===== config.mk =====
export PLATFORM = ihp-sg13g2
export DESIGN_NAME = iter_alu
export DESIGN_NICKNAME = d
export VERILOG_FILES = /design/src/rtl/alu_pkg.sv /design/src/rtl/iter_muldiv.sv /design/src/rtl/iter_alu.sv
export SDC_FILE = /design/constraint.sdc
export NUM_CORES = 1
export LEC_CHECK = 0
export BUFFER_PORTS_ARGS = -buffer_cell sg13g2_buf_2
export CORE_AREA = 22 22 254 315
export CTS_CLUSTER_DIAMETER = 80
export CTS_CLUSTER_SIZE = 6
export DETAILED_ROUTE_END_ITERATION = 8
export DIE_AREA = 0 0 276 337
export PLACE_DENSITY = 0.62
export SYNTH_ARGS = -nofsm -noshare
export SYNTH_HDL_FRONTEND = slang
export SYNTH_SLANG_ARGS = --single-unit

===== constraint.sdc =====
create_clock -name clk -period 3.85 [get_ports clk]
set_clock_uncertainty 0.15 [all_clocks]
set_input_delay 0.1925 -clock clk [delete_from_list [all_inputs] [get_ports clk]]
set_output_delay 0.1925 -clock clk [all_outputs]
set_load 0.005 [all_outputs]

===== src/rtl/alu_pkg.sv =====
// Shared definitions for the iterative ALU: opcodes, FSM states and the
// multi-cycle opcode classifier. Honours ALU_DIV_EN (DIVU hardware present).
package alu_pkg;

  localparam logic [2:0] OP_ADD  = 3'b000;
  localparam logic [2:0] OP_SUB  = 3'b001;
  localparam logic [2:0] OP_AND  = 3'b010;
  localparam logic [2:0] OP_OR   = 3'b011;
  localparam logic [2:0] OP_MUL  = 3'b100;
  localparam logic [2:0] OP_SLT  = 3'b101;
  localparam logic [2:0] OP_SLL  = 3'b110;
  localparam logic [2:0] OP_DIVU = 3'b111;

  typedef enum logic [1:0] {
    ST_IDLE = 2'd0,
    ST_ITER = 2'd1,
    ST_DONE = 2'd2
  } state_t;

  // Without divider hardware, DIVU falls through to the one-cycle unknown-op path.
  function automatic logic is_multicycle(input logic [2:0] op);
`ifdef ALU_DIV_EN
    return (op == OP_MUL) || (op == OP_DIVU);
`else
    return (op == OP_MUL);
`endif
  endfunction

endpackage


===== src/rtl/iter_muldiv.sv =====
// Iterative shift-add multiplier and (with ALU_DIV_EN) restoring unsigned
// divider. One iteration per step; res_next is the value after the current
// step so the top can register the final result on the last step's edge.
module iter_muldiv
  import alu_pkg::*;
#(
  parameter int WIDTH = 32
) (
  input  logic             clk,
  input  logic             rst,
  input  logic             start,
`ifdef ALU_DIV_EN
  input  logic             div_sel,
`endif
  input  logic             step,
  input  logic [WIDTH-1:0] a,
  input  logic [WIDTH-1:0] b,
  output logic             last_iter,
  output logic [WIDTH-1:0] res_next
);

  localparam int SHW = $clog2(WIDTH);
  localparam logic [SHW-1:0] LAST = SHW'(WIDTH - 1);

  // acc: product accumulator / remainder; sh: multiplicand / dividend->quotient;
  // opb: multiplier (shifted right) / divisor (held).
  logic [WIDTH-1:0] acc, sh, opb;
  logic [WIDTH-1:0] acc_nx, sh_nx, opb_nx;
  logic [SHW-1:0]   cnt;

`ifdef ALU_DIV_EN
  logic             mode_div;
  logic [WIDTH:0]   rem_s, diff;
`endif

  assign last_iter = (cnt == LAST);

  // One iteration of whichever algorithm is selected.
  always_comb begin
    acc_nx = opb[0] ? acc + sh : acc;
    sh_nx  = sh << 1;
    opb_nx = opb >> 1;
`ifdef ALU_DIV_EN
    rem_s = {acc, sh[WIDTH-1]};
    diff  = rem_s - {1'b0, opb};
    if (mode_div) begin
      opb_nx = opb;
      // Compare rather than test the borrow so b == 0 always subtracts,
      // giving an all-ones quotient.
      if (rem_s >= {1'b0, opb}) begin
        acc_nx = diff[WIDTH-1:0];
        sh_nx  = {sh[WIDTH-2:0], 1'b1};
      end else begin
        acc_nx = rem_s[WIDTH-1:0];
        sh_nx  = {sh[WIDTH-2:0], 1'b0};
      end
    end
    res_next = mode_div ? sh_nx : acc_nx;
`else
    res_next = acc_nx;
`endif
  end

  // Operand load on start, then one iteration per step.
  always_ff @(posedge clk) begin
    if (rst) begin
      acc <= '0;
      sh  <= '0;
      opb <= '0;
      cnt <= '0;
`ifdef ALU_DIV_EN
      mode_div <= 1'b0;
`endif
    end else if (start) begin
      acc <= '0;
      sh  <= a;
      opb <= b;
      cnt <= '0;
`ifdef ALU_DIV_EN
      mode_div <= div_sel;
`endif
    end else if (step) begin
      acc <= acc_nx;
      sh  <= sh_nx;
      opb <= opb_nx;
      cnt <= last_iter ? '0 : cnt + 1'b1;
    end
  end

endmodule


===== src/rtl/iter_alu.sv =====
// Registered EX-stage ALU: one-cycle simple ops plus iterative MUL and
// (when ALU_DIV_EN is defined) DIVU behind a valid/ready handshake.
module iter_alu
  import alu_pkg::*;
#(
  parameter int WIDTH = 32
) (
  input  logic             clk,
  input  logic             rst,
  input  logic             in_valid,
  output logic             in_ready,
  input  logic [2:0]       op,
  input  logic [WIDTH-1:0] a,
  input  logic [WIDTH-1:0] b,
  output logic             out_valid,
  output logic [WIDTH-1:0] result,
  output logic             zero,
  output logic             busy
);

  localparam int SHW = $clog2(WIDTH);

  state_t           state, state_nx;
  logic             accept, start, last_iter;
  logic [WIDTH-1:0] simple_res, md_res;

  assign in_ready  = (state == ST_IDLE) || (state == ST_DONE);
  assign accept    = in_valid && in_ready;
  assign start     = accept && is_multicycle(op);
  assign busy      = (state == ST_ITER);
  assign out_valid = (state == ST_DONE);

  iter_muldiv #(.WIDTH(WIDTH)) u_muldiv (
    .clk       (clk),
    .rst       (rst),
    .start     (start),
`ifdef ALU_DIV_EN
    .div_sel   (op == OP_DIVU),
`endif
    .step      (busy),
    .a         (a),
    .b         (b),
    .last_iter (last_iter),
    .res_next  (md_res)
  );

  // Single-cycle operations; anything else (incl. multi-cycle ops) yields 0.
  always_comb begin
    simple_res = '0;
    case (op)
      OP_ADD:  simple_res = a + b;
      OP_SUB:  simple_res = a - b;
      OP_AND:  simple_res = a & b;
      OP_OR:   simple_res = a | b;
      OP_SLT:  simple_res = {{(WIDTH-1){1'b0}}, (a < b)};
      OP_SLL:  simple_res = b << a[SHW-1:0];
      default: simple_res = '0;
    endcase
  end

  // State register.
  always_ff @(posedge clk) begin
    if (rst) state <= ST_IDLE;
    else     state <= state_nx;
  end

  // Next state: DONE accepts exactly like IDLE, ITER runs until last_iter.
  always_comb begin
    state_nx = state;
    case (state)
      ST_IDLE, ST_DONE: begin
        if (accept) state_nx = is_multicycle(op) ? ST_ITER : ST_DONE;
        else        state_nx = ST_IDLE;
      end
      ST_ITER: if (last_iter) state_nx = ST_DONE;
      default: state_nx = ST_IDLE;
    endcase
  end

  // Output registers load only on DONE entry and hold otherwise.
  always_ff @(posedge clk) begin
    if (rst) begin
      result <= '0;
      zero   <= 1'b1;
    end else if (accept && !start) begin
      result <= simple_res;
      zero   <= (simple_res == '0);
    end else if (busy && last_iter) begin
      result <= md_res;
      zero   <= (md_res == '0);
    end
  end

endmodule


# Word level (Yosys, flattened, before mapping)
# Cells that the tools add are included.
dict set report classes {
  n_reduce_logical 14
  add_sub_neg 4
  bitwise 2
  n_eq_ne 10
  n_shift 1
  mux 15
  magnitude_cmp 1
}
# operator count
set ops {}
lappend ops {{32-bit two-way mux} 7}
lappend ops {{32-bit case mux with 6 select lines} 1}
lappend ops {{32-bit adder} 2}
lappend ops {{32-bit zero test} 2}
lappend ops {{32-bit AND} 1}
lappend ops {{32-bit less-than comparator} 1}
lappend ops {{32-bit bitwise OR} 1}
lappend ops {{32-bit by 5-bit << shifter with 32-bit output} 1}
lappend ops {{32-bit subtractor} 1}
lappend ops {{3-bit == test (second input constant)} 3}
lappend ops {{3-bit by 2-bit == test with 1-bit output (second input constant)} 2}
lappend ops {{2-bit two-way mux} 3}
lappend ops {{5-bit by 1-bit adder with 5-bit output (second input constant)} 1}
lappend ops {{5-bit == test (second input constant)} 1}
lappend ops {{5-bit two-way mux} 1}
lappend ops {{1-bit logical AND} 4}
lappend ops {{2-bit case mux with 2 select lines} 1}
lappend ops {{2-bit nonzero test} 2}
lappend ops {{2-bit OR reduction} 2}
lappend ops {{3-bit by 1-bit == test with 1-bit output (second input constant)} 1}
lappend ops {{3-bit zero test} 1}
lappend ops {{2-bit by 1-bit == test with 1-bit output (second input constant)} 1}
lappend ops {{2-bit == test (second input constant)} 1}
lappend ops {{2-bit zero test} 1}
lappend ops {{4 further kinds} 5}
dict set report word_totals {
  in_bits 70
  regBits 136
  word_cells 54
  out_inout_bits 36
}

# Depth between registers and ports, before layout
# Gate-level depths: netlist of the first run.
dict set report depth {
  word_depth 7
  mapped_depth 23
}

# Modules after synthesis
# From an unflattened synthesis of the first run, not the netlist that was laid out.
dict set report hier_totals {
  hier_cells 2280
  area_unflattened_um2 27234.4
}
# module seq_area_each_um2 cells_each area_each_um2 instances
set by_module_without_submodules {}
lappend by_module_without_submodules {iter_alu 1714.6 1277 14051.4 1}
lappend by_module_without_submodules {iter_muldiv 4947.9 1003 13182.9 1}

# Worst setup path after synthesis of the first run
# Ideal clock, no wire load.
dict set report synth_path {
  path_kind {input port to flip-flop}
  startpoint {in b[4]}
  endpoint {reg zero}
  n_path_buf 4
  path_slack_ns 1.157
  setup_ns 0.117
  stages 20
  arrival_ns 2.426
  path_cell_list {buf_8 > nand2b_2 > a221oi_1 > or4_1 > a22oi_1 > nor4_2 > o21ai_1 > buf_4 > or4_1 > buf_8 > o21ai_1 > and3_1 > buf_2 > o21ai_1 > xor2_1 > o21ai_1 > nor4_1 > nand4_1 > nor4_2 > a21o_1}
}
dict set report synth_via {
  elab_chain_len 4
  elab_cells_between_ends 9
  cone_classes {2 x add/sub; 1 x order compare; 1 x shift; 2 x mux; 2 x bitwise; 1 x reduce/logical}
}
# item line_no
set synth_lines {}
lappend synth_lines {{start: declaration} iter_alu.sv:14} ;# input logic [WIDTH-1:0] b,
lappend synth_lines {{32-bit subtractor, or another cell as far along} iter_alu.sv:52} ;# OP_SUB: simple_res = a - b;
lappend synth_lines {{32-bit case mux with 6 select lines *} iter_alu.sv:50} ;# case (op)
lappend synth_lines {{32-bit zero test *} iter_alu.sv:87} ;# zero <= (simple_res == '0);
lappend synth_lines {{1-bit two-way mux *} iter_alu.sv:85} ;# end else if (accept && !start) begin
lappend synth_lines {{end signal: assignment} iter_alu.sv:87}
lappend synth_lines {{end signal: assignment} iter_alu.sv:90} ;# zero <= (md_res == '0);
lappend synth_lines {{end: declaration} iter_alu.sv:17} ;# output logic zero,
# Mark *: on every way between the ends. The rest lies on a longest branch, timed or not.
# A chain may end at the register's enable or synchronous reset.

# Worst setup path after layout of the first run
dict set report layout_path {
  startpoint {in b[6]}
  endpoint {reg zero}
}
# Same word-level chain as after synthesis.

==> results of run 1 <==
==> final cells by class <==
class / instances / area (um2) / area share, %
tie: 136 / 987 / 3.26
timing repair buffer: 333 / 2910 / 9.63
multi-input combinational: 1730 / 17100 / 56.5
clock buffer: 49 / 2220 / 7.35
sequential: 136 / 6660 / 22.0
clock inverter: 8 / 43.5 / 0.144
inverter: 59 / 327 / 1.08
==> repair_timing <==
action                                 CTS  global route
hold buffers                            33             0
endpoints found under the hold margin   32             0
setup buffers                            0             0
==> synth_stat cells (6+ instances only) <==
cell type / instances / area share, %
nand2_1: 303 / 8.2
nor2_1: 270 / 7.3
a21oi_1: 262 / 8.9
buf_1: 184 / 5.0
o21ai_1: 168 / 5.7
dfrbpq_1: 136 / 25
xnor2_1: 68 / 3.7
a22oi_1: 67 / 2.7
nor3_1: 63 / 2.1
mux2_1: 60 / 4.1
a221oi_1: 59 / 3.2
inv_1: 56 / 1.1
nand3_1: 55 / 1.9
buf_2: 52 / 1.8
xor2_1: 48 / 2.6
nand2b_1: 43 / 1.5
nor2b_1: 39 / 1.3
and2_1: 37 / 1.3
buf_4: 36 / 2.0
a21o_1: 33 / 1.6
or2_1: 29 / 0.99
nand4_1: 24 / 0.98
nor4_1: 24 / 0.98
and3_1: 14 / 0.67
buf_8: 11 / 0.97
mux4_1: 9 / 1.3
nand3b_1: 9 / 0.43
nor4_2: 8 / 0.65
and4_1: 7 / 0.38
nor2_2: 7 / 0.29
or4_1: 6 / 0.33
==> per-stage QoR <==
stage | util [%] | cell area [um2] | setup WS [ns] | std cells
after global routing | 44.8 | 30300 | 0.158 | 2451
after global placement | 40.7 | 27400 | 0.402 | 2361
after floorplan | - | 27700 | 1.16 | 2344
after detailed placement | 40.7 | 27400 | 0.389 | 2361
final | 44.8 | 30300 | 0.341 | 2451
after CTS | 44.8 | 30300 | 0.433 | 2451
==> cell families after synthesis <==
kind of cell | after synthesis | synth area share (%)
compound gates | 592 | 22.3
xor+xnor | 116 | 6.31
buf+inv | 342 | 10.9
flops | 136 | 25.0
mux | 69 | 5.37
other cells | 1 | 0.0272
simple gates | 953 | 30.1
==> report_power, final <==
group | switching [uW] | internal (uW)
sequential | 25.1 | 1970
clock | 680 | 1850
combinational | 495 | 296
==> path summary, 6_finish.rpt <==
kind | slack [ns] | cells after the start | endpoint
max | 0.34 | 19 | zero
min | 0.03 | 3 | u_muldiv.sh[6]
max reg2reg | 0.62 | 16 | zero
min reg2reg | 0.15 | 2 | u_muldiv.opb[7]
==> critical path, cell delays in order <==
cell and delay, ns:
dlygate4sd3_1 0.35, buf_2 0.09, buf_1 0.16, xnor2_1 0.17, o21ai_1 0.09, nor4_2 0.14, a22oi_1 0.23, nor4_2 0.22
o21ai_1 0.20, or4_1 0.34, o21ai_1 0.11, nand2_2 0.08, o21ai_1 0.27, a21oi_2 0.15, mux2_1 0.15, a221oi_1 0.23
nand2b_1 0.11, nor4_2 0.10, a21o_1 0.12
==> metal layers <==
layer | global-route usage [%] | vias up
Metal5 | 0 | -
Metal4 | 1.19 | 20
Metal3 | 15.1 | 909
Metal2 | 26.0 | 7534
Metal1 | - | 7989
==> registers in the layout, indices dropped and copies added, names as in the netlist <==
register and cells:
u_muldiv.cnt 5, u_muldiv.sh 32, state 2, u_muldiv.opb 32
zero 1, result 32, u_muldiv.acc 32
==> results.sh, run 1 <==
export IMPL_run_status="finished, violations left"
export IMPL_violations="max-fanout violations"
export IMPL_yosysSeqAreaShare_pct=25.0
export IMPL_syn_cell_area_um2=26700
export IMPL_final_nets=2515
export IMPL_metal4_length_um=7010
export IMPL_insertion_delay_ns=0.30
export IMPL_fin_crit_ns=3.51
export IMPL_cp_required_ns=3.88
export IMPL_nFillCells=4294
export IMPL_insertedDiodeCount=0
export IMPL_synth_seq_cells=136
export IMPL_critPathKind="input pin to flip-flop"
export IMPL_hold_ws_ns=0.0316
export IMPL_regToRegStartpoint="u_muldiv.acc[9]"
export IMPL_ys_flop_type="dfrbpq_1"
export IMPL_cts_htree_levels=5
export IMPL_cp_end_kind="flip-flop"
export IMPL_grt_pass1_wl_um=110000
export IMPL_rows=77
export IMPL_hp_class="input pin to flip-flop"
export IMPL_path_clk_slew_ns=0.02
export IMPL_die_area_um2=93000
export IMPL_finalMaxSlewViolations=0
export IMPL_finalCritPeriodShare_pct=91.1
export IMPL_path_max_fanout=7
export IMPL_gr_usage_all_layers_pct=10.2
export IMPL_setup_viol_count_final=0
export IMPL_vias=16500
export IMPL_hpwl_um=60300
export IMPL_ctsResizeCount=0
export IMPL_grt_ovfl_total=0
export IMPL_drive_gt1_share_pct=7.67
export IMPL_ios=106
export IMPL_nWellTaps=0
export IMPL_portBuffers=105
export IMPL_final_hold_viol_count=0
export IMPL_die_h_um=337
export IMPL_cts_made_buffers=49
export IMPL_min_from="a[6]"
export IMPL_powerDensity_nw_per_um2=176
export IMPL_ant_nets=0
export IMPL_grt_pass1_vias=15300
export IMPL_crit_arrival_ns=3.54
export IMPL_cts_sinks=136
export IMPL_cts_tree="done"
export IMPL_dr_pass1_iters=6
export IMPL_clock_path_buffers=3
export IMPL_die_w_um=276
export IMPL_place_congestion=0.597
export IMPL_crit_path_start_kind="input pin"
export IMPL_startpoint="b[6]"
export IMPL_syn_mean_instance_area_um2=12.1
export IMPL_drv_fanout=1
export IMPL_drtIter0Drc=1104
export IMPL_start_util_pct=39.5
export IMPL_root_buffer="buf_16"
export IMPL_wl_um=73100
export IMPL_drcViolationCount=0
export IMPL_p_leak_uw=2.45
export IMPL_antenna_found_initial=0
export IMPL_maxUsedRoutingLayer="Metal5"
export IMPL_worst_pin_slew_ns=0.532
export IMPL_ys_warn_count=1
export IMPL_cap_violations=0
export IMPL_mostFrequentLayoutCell="nand2_1"
export IMPL_via_per_inst=6.71
export IMPL_wl_metal2_um=35200
export IMPL_ys_types=38
export IMPL_grt_max_degree=17
export IMPL_coreArea_um2=67500
export IMPL_relSlewSlack_pct=78.8
export IMPL_synthCells=2209
export IMPL_layout_common_cells="nand2_1 (303), nor2_1 (270), a21oi_1 (262)"
export IMPL_ir_drop_uv=8290
export IMPL_design_power_total_uw=5320
export IMPL_rsz0062_at_grt="false"
export IMPL_area_growth_pct=13.4
export IMPL_wl_per_cell_um=29.8
export IMPL_tns_ns=0
export IMPL_dr_wl_metal3_um=30800
export IMPL_max_freq_mhz=285
No activity file was read; power rests on OpenSTA's default activity.
==> run 2, diff against run 1 <==
--- a/config.mk
+++ b/config.mk
@@ -11,7 +11,7 @@
 export CTS_CLUSTER_SIZE = 6
 export DETAILED_ROUTE_END_ITERATION = 8
 export DIE_AREA = 0 0 276 337
-export PLACE_DENSITY = 0.62
+export PLACE_DENSITY = 0.66
 export SYNTH_ARGS = -nofsm -noshare
 export SYNTH_HDL_FRONTEND = slang
 export SYNTH_SLANG_ARGS = --single-unit
==> run 2 against run 1 <==
Net effect:
- combinational power barely moved
- die area did not move
- critical path type unchanged
- hold slack improved by 0.0070 ns
- final cell count fell by 0.20%
- largest cell class unchanged
- first-iteration DRC count rose by 10%
- the run still ends with max-fanout violations unresolved
==> results.sh, run 2 (same netlist as run 1, synthesis figures left out) <==
export IMPL_run_status="finished, violations left"
export IMPL_violations="max-fanout violations"
export IMPL_setup_viol_count_final=0
export IMPL_powerDensity_nw_per_um2=176
export IMPL_cpLargestDelayFamily="compound AO/OA/AOI/OAI gates"
export IMPL_drive_gt1_share_pct=7.73
export IMPL_fin_util_pct=44.8
export IMPL_ant_nets=0
export IMPL_final_nets=2510
export IMPL_grt_max_degree=17
export IMPL_drv_fanout=1
export IMPL_cts_sinks=136
export IMPL_pre_cts_ws_ns=0.374
export IMPL_cts_made_buffers=49
export IMPL_rows=77
export IMPL_postCtsSetupRepairBufs=0
export IMPL_insertion_delay_ns=0.30
export IMPL_place_congestion=0.579
export IMPL_crit_top_cell="a221oi_1"
export IMPL_drtIter0Drc=1214
export IMPL_coreArea_um2=67500
export IMPL_cap_violations=0
export IMPL_critPathMaxStageDelay_ns=0.37
export IMPL_crit_buf_inv=3
export IMPL_path_clk_slew_ns=0.02
export IMPL_ir_drop_uv=4140
export IMPL_crit_arrival_ns=3.48
export IMPL_portBuffers=105
export IMPL_via_per_inst=6.68
export IMPL_clock_path_buffers=3
export IMPL_die_h_um=337
export IMPL_wl_um=72900
export IMPL_holdBufCountCts=33
export IMPL_fin_crit_ns=3.45
export IMPL_hpwl_um=59800
export IMPL_relSlewSlack_pct=78.1
export IMPL_p_leak_uw=2.46
export IMPL_die_area_um2=93000
export IMPL_crit_path_start_kind="input pin"
export IMPL_max_freq_mhz=290
export IMPL_path_max_fanout=8
export IMPL_drcViolationCount=0
export IMPL_ctsResizeCount=0
export IMPL_vias=16300
export IMPL_die_w_um=276
export IMPL_cp_end_kind="flip-flop"
export IMPL_grt_ovfl_total=0
export IMPL_regArea_um2=6660
export IMPL_grt_pass1_vias=15300
export IMPL_rsz0062_at_grt="false"
export IMPL_cts_htree_levels=5
export IMPL_finalMaxSlewViolations=0
export IMPL_wl_per_cell_um=29.8
export IMPL_critPathKind="input pin to flip-flop"
export IMPL_hp_class="input pin to flip-flop"
export IMPL_area_growth_pct=13.2
export IMPL_slowest_stage="dlygate4sd3_1"
export IMPL_multi_input_area_um2=17100
export IMPL_gr_usage_all_layers_pct=10.2
export IMPL_dr_pass1_iters=5
export IMPL_start_util_pct=39.5
export IMPL_final_hold_viol_count=0
export IMPL_ios=106
export IMPL_antenna_found_initial=0
export IMPL_finalCritPeriodShare_pct=89.7
export IMPL_insertedDiodeCount=0
export IMPL_nFillCells=4249
export IMPL_cp_required_ns=3.88
export IMPL_worst_pin_slew_ns=0.550
export IMPL_crit_chain="dlygate4sd3_1 -> buf_2 -> a21o_1 -> a221oi_1 -> o21ai_1 -> buf_1 -> nand3_1 -> nand3_1 -> a221oi_1 -> o21ai_1 -> a221oi_1 -> a21oi_1 -> xnor2_1 -> a221oi_1 -> nand3_1 -> nor4_1 -> nand4_1 -> nor4_2 -> a21o_1"
export IMPL_layout_common_cells="nand2_1 (303), nor2_1 (270), a21oi_1 (262)"
export IMPL_tns_ns=0
export IMPL_cts_tree="done"
export IMPL_layout_setup_ws_ns=0.397
export IMPL_grt_pass1_wl_um=110000
export IMPL_root_buffer="buf_16"
export IMPL_mostFrequentLayoutCell="nand2_1"
export IMPL_nWellTaps=0
[run 2: cell count changes in the layout (fill, tap and decap cells not counted)]
cell / before / now
buf_1: 192 / 186
buf_2: 108 / 109
[run 2: per-stage QoR]
stage	hold WS [ns]	instances	power [uW]	instance area, um2
after global routing	0.00701	2446	5480	30200
final	0.0386	2446	5320	30200
after detailed placement	0.144	2356	2760	27400
after CTS	0.00101	2446	5310	30200
after global placement	0.137	2356	2750	27400
after floorplan	0.128	2344	2550	27700
[run 2: path summary, 6_finish.rpt]
path	start	endpoint	slack [ns]	cells past startpoint
worst max-delay path	a[1]	zero	0.40	19
worst min register to register	u_muldiv.opb[7]	u_muldiv.opb[7]	0.15	2
worst max register to register	u_muldiv.sh[18]	zero	0.45	17
worst min-delay path	b[30]	u_muldiv.opb[30]	0.04	3
[run 2: cell type report]
class,instances,area share [%]
Multi-Input combinational cell,1730,56.6
Sequential cell,136,22.0
Timing Repair Buffer,328,9.52
Clock buffer,49,7.36
Tie cell,136,3.27
Inverter,59,1.08
Clock inverter,8,0.144
[run 2: tightest hold or removal path, cell delays in order]
cell and delay (ns):
buf_2 0.07, a22oi_1 0.09, a21oi_1 0.07
[run 2: power by group]
group	internal, uW	switching, uW
Combinational	296	497
Clock	1850	679
Sequential	1970	24.3
Total	4110	1200
[run 2: metal layers]
| metal | GRT usage [%] | wire length [um] | part of all wire, % | vias up |
|---|---|---|---|---|
| Metal3 | 14.8 | 30100 | 41 | 921 |
| Metal4 | 1.52 | 7570 | 10 | 13 |
| Metal1 | - | - | - | 7970 |
| Metal2 | 26.1 | 35200 | 48 | 7434 |
| Metal5 | 0 | 41 | 0.056 | - |
==> run 3, diff against run 2 <==
--- a/config.mk
+++ b/config.mk
@@ -11,7 +11,7 @@
 export CTS_CLUSTER_SIZE = 6
 export DETAILED_ROUTE_END_ITERATION = 8
 export DIE_AREA = 0 0 276 337
-export PLACE_DENSITY = 0.66
+export PLACE_DENSITY = 0.68
 export SYNTH_ARGS = -nofsm -noshare
 export SYNTH_HDL_FRONTEND = slang
 export SYNTH_SLANG_ARGS = --single-unit
==> constraint.sdc (replaced) <==
create_clock -name clk -period 2.8 [get_ports clk]
set_clock_uncertainty 0.15 [all_clocks]
set_input_delay 0.14 -clock clk [delete_from_list [all_inputs] [get_ports clk]]
set_output_delay 0.14 -clock clk [all_outputs]
set_load 0.005 [all_outputs]
==> run 3 against run 2 <==
Net effect:
- the flow finishes with violations (max-fanout violations, negative setup slack)
- power increased by 40%
- count of clock-buffer cells in the layout unchanged
- die area unchanged
- register-to-register slack got worse by 0.59 ns
- clock power increased by 37%
- via count increased by 9.5%
- hold slack improved by 0.0020 ns
- sequential cell count unchanged
- setup slack got worse by 0.54 ns
- sequential share of layout area decreased by 2.1 points
- largest cell class unchanged
- largest power group unchanged
- highest routed layer unchanged
==> results.sh, run 3 (same netlist as run 1, synthesis figures left out) <==
export IMPL_layout_common_cells="buf_1 (532), nand2_1 (303), nor2_1 (265)"
export IMPL_cp_end_kind="flip-flop"
export IMPL_regToRegStartpoint="u_muldiv.sh[1]"
export IMPL_coreArea_um2=67500
export IMPL_path_max_fanout=5
export IMPL_pre_cts_ws_ns=-0.285
export IMPL_wl_per_cell_um=26.8
export IMPL_drive_gt1_share_pct=9.49
export IMPL_rsz0062_at_grt="true"
export IMPL_die_area_um2=93000
export IMPL_drtIter0Drc=1501
export IMPL_drcViolationCount=0
export IMPL_final_nets=2910
export IMPL_ios=106
export IMPL_clock_path_buffers=3
export IMPL_cts_sinks=136
export IMPL_nWellTaps=0
export IMPL_vias=17900
export IMPL_hold_ws_ns=0.0405
export IMPL_insertedDiodeCount=0
export IMPL_cp_required_ns=2.83
export IMPL_crit_arrival_ns=2.97
export IMPL_violations="max-fanout violations, negative setup slack"
export IMPL_fin_crit_ns=2.94
export IMPL_hold_depth=4
export IMPL_hp_class="input pin to flip-flop"
export IMPL_run_status="finished, violations left"
export IMPL_area_growth_pct=25.3
export IMPL_finalMaxSlewViolations=0
export IMPL_startpoint="u_muldiv.sh[1]"
export IMPL_die_h_um=337
export IMPL_place_congestion=0.579
export IMPL_critPathKind="flip-flop to flip-flop"
export IMPL_powerDensity_nw_per_um2=223
export IMPL_cts_made_buffers=49
export IMPL_cap_violations=0
export IMPL_rows=77
export IMPL_r2r_end="zero"
export IMPL_r2r_cells=21
export IMPL_grt_max_degree=17
export IMPL_final_hold_viol_count=0
export IMPL_grt_pass1_vias=16800
export IMPL_hpwl_um=62700
export IMPL_die_w_um=276
export IMPL_wl_um=76300
export IMPL_nFillCells=4082
export IMPL_crit_path_start_kind="flip-flop"
export IMPL_rrSetupSlack_ns=-0.14
export IMPL_min_from="b[4]"
export IMPL_grt_ovfl_total=0
export IMPL_path_clk_slew_ns=0.02
export IMPL_dr_pass1_iters=5
export IMPL_portBuffers=105
export IMPL_drv_fanout=1
export IMPL_grt_pass1_wl_um=115000
export IMPL_gr_usage_all_layers_pct=10.6
export IMPL_mostFrequentLayoutCell="buf_1"
export IMPL_max_freq_mhz=340
export IMPL_cts_htree_levels=5
export IMPL_insertion_delay_ns=0.30
export IMPL_layout_setup_ws_ns=-0.139
export IMPL_setup_viol_count_final=3
export IMPL_holdPathEnd="u_muldiv.opb[4]"
export IMPL_via_per_inst=6.29
export IMPL_cts_tree="done"
export IMPL_relSlewSlack_pct=79.9
export IMPL_regArea_um2=6670
export IMPL_ant_nets=0
export IMPL_worst_pin_slew_ns=0.504
export IMPL_antenna_found_initial=0
export IMPL_finalCritPeriodShare_pct=105
export IMPL_multi_input_area_um2=17200
export IMPL_ir_drop_uv=11500
export IMPL_root_buffer="buf_16"
export IMPL_start_util_pct=39.5
export IMPL_p_leak_uw=2.30
[run 3: how the worst max path moves through the flow]
stage,slack (ns),endpoint
global placement,-0.23,zero
finish,-0.14,zero
CTS,-0.17,zero
detailed placement,-0.28,zero
global route,-0.34,zero
floorplan,0.16,zero
[run 3: timing repair]
action                                  CTS  global route
hold buffers                             31             0
endpoints found under the setup margin    5            14
cloned                                    0             0
hold endpoints to repair                 36             0
setup buffers                            17            12
gates resized for setup                   6            27
pin swaps                                12            16
[run 3: critical path: stages (launching register included)]
cell      delay, ns
dfrbpq_2       0.19
a22oi_1        0.10
nor2_1         0.06
a221oi_1       0.17
buf_2          0.14
nand2_2        0.05
nand4_1        0.05
buf_4          0.11
nand3_1        0.10
a221oi_1       0.19
buf_2          0.14
a21oi_2        0.09
nor4_2         0.14
buf_2          0.14
nor4_2         0.06
nor4_2         0.15
nand4_1        0.17
buf_2          0.13
nor2_2         0.06
nand4_1        0.20
o21ai_1        0.15
a21o_1         0.10
[run 3: routing by layer]
metal / vias to the layer above / routed length [um] / part of all wire [%] / track usage [%]
Metal1: 8772 / - / - / -
Metal2: 8050 / 36700 / 48 / 27.1
Metal3: 1041 / 31300 / 41 / 15.5
Metal4: 28 / 7960 / 10 / 1.38
Metal5: - / 256 / 0.34 / 0.0626
[run 3: layout make-up]
type,count,share of cell area (%)
clock buffer,49,6.65
clock inverter,8,0.130
inverter,59,0.977
multi-input combinational,1730,51.6
sequential,136,20.0
tie,136,2.95
timing repair buffer,728,17.8
[run 3: power by group]
part	internal, uW	switching (uW)	total (uW)
Sequential	2710	28.7	2740
Clock	2540	930	3470
Combinational	508	728	1240
Total	5760	1690	7450
[run 3: per-stage QoR]
step / TNS [ns] / util, % / std cells / total power [uW] / cell area [um2]
floorplan: 0 / - / 2344 / 3510 / 27700
global placement: -0.828 / 44.9 / 2733 / 3910 / 30300
detailed placement: -1.43 / 44.9 / 2733 / 3930 / 30300
CTS: -0.406 / 49.2 / 2838 / 7430 / 33200
global route: -1.51 / 49.5 / 2846 / 7690 / 33400
finish: -0.270 / 49.5 / 2846 / 7450 / 33400
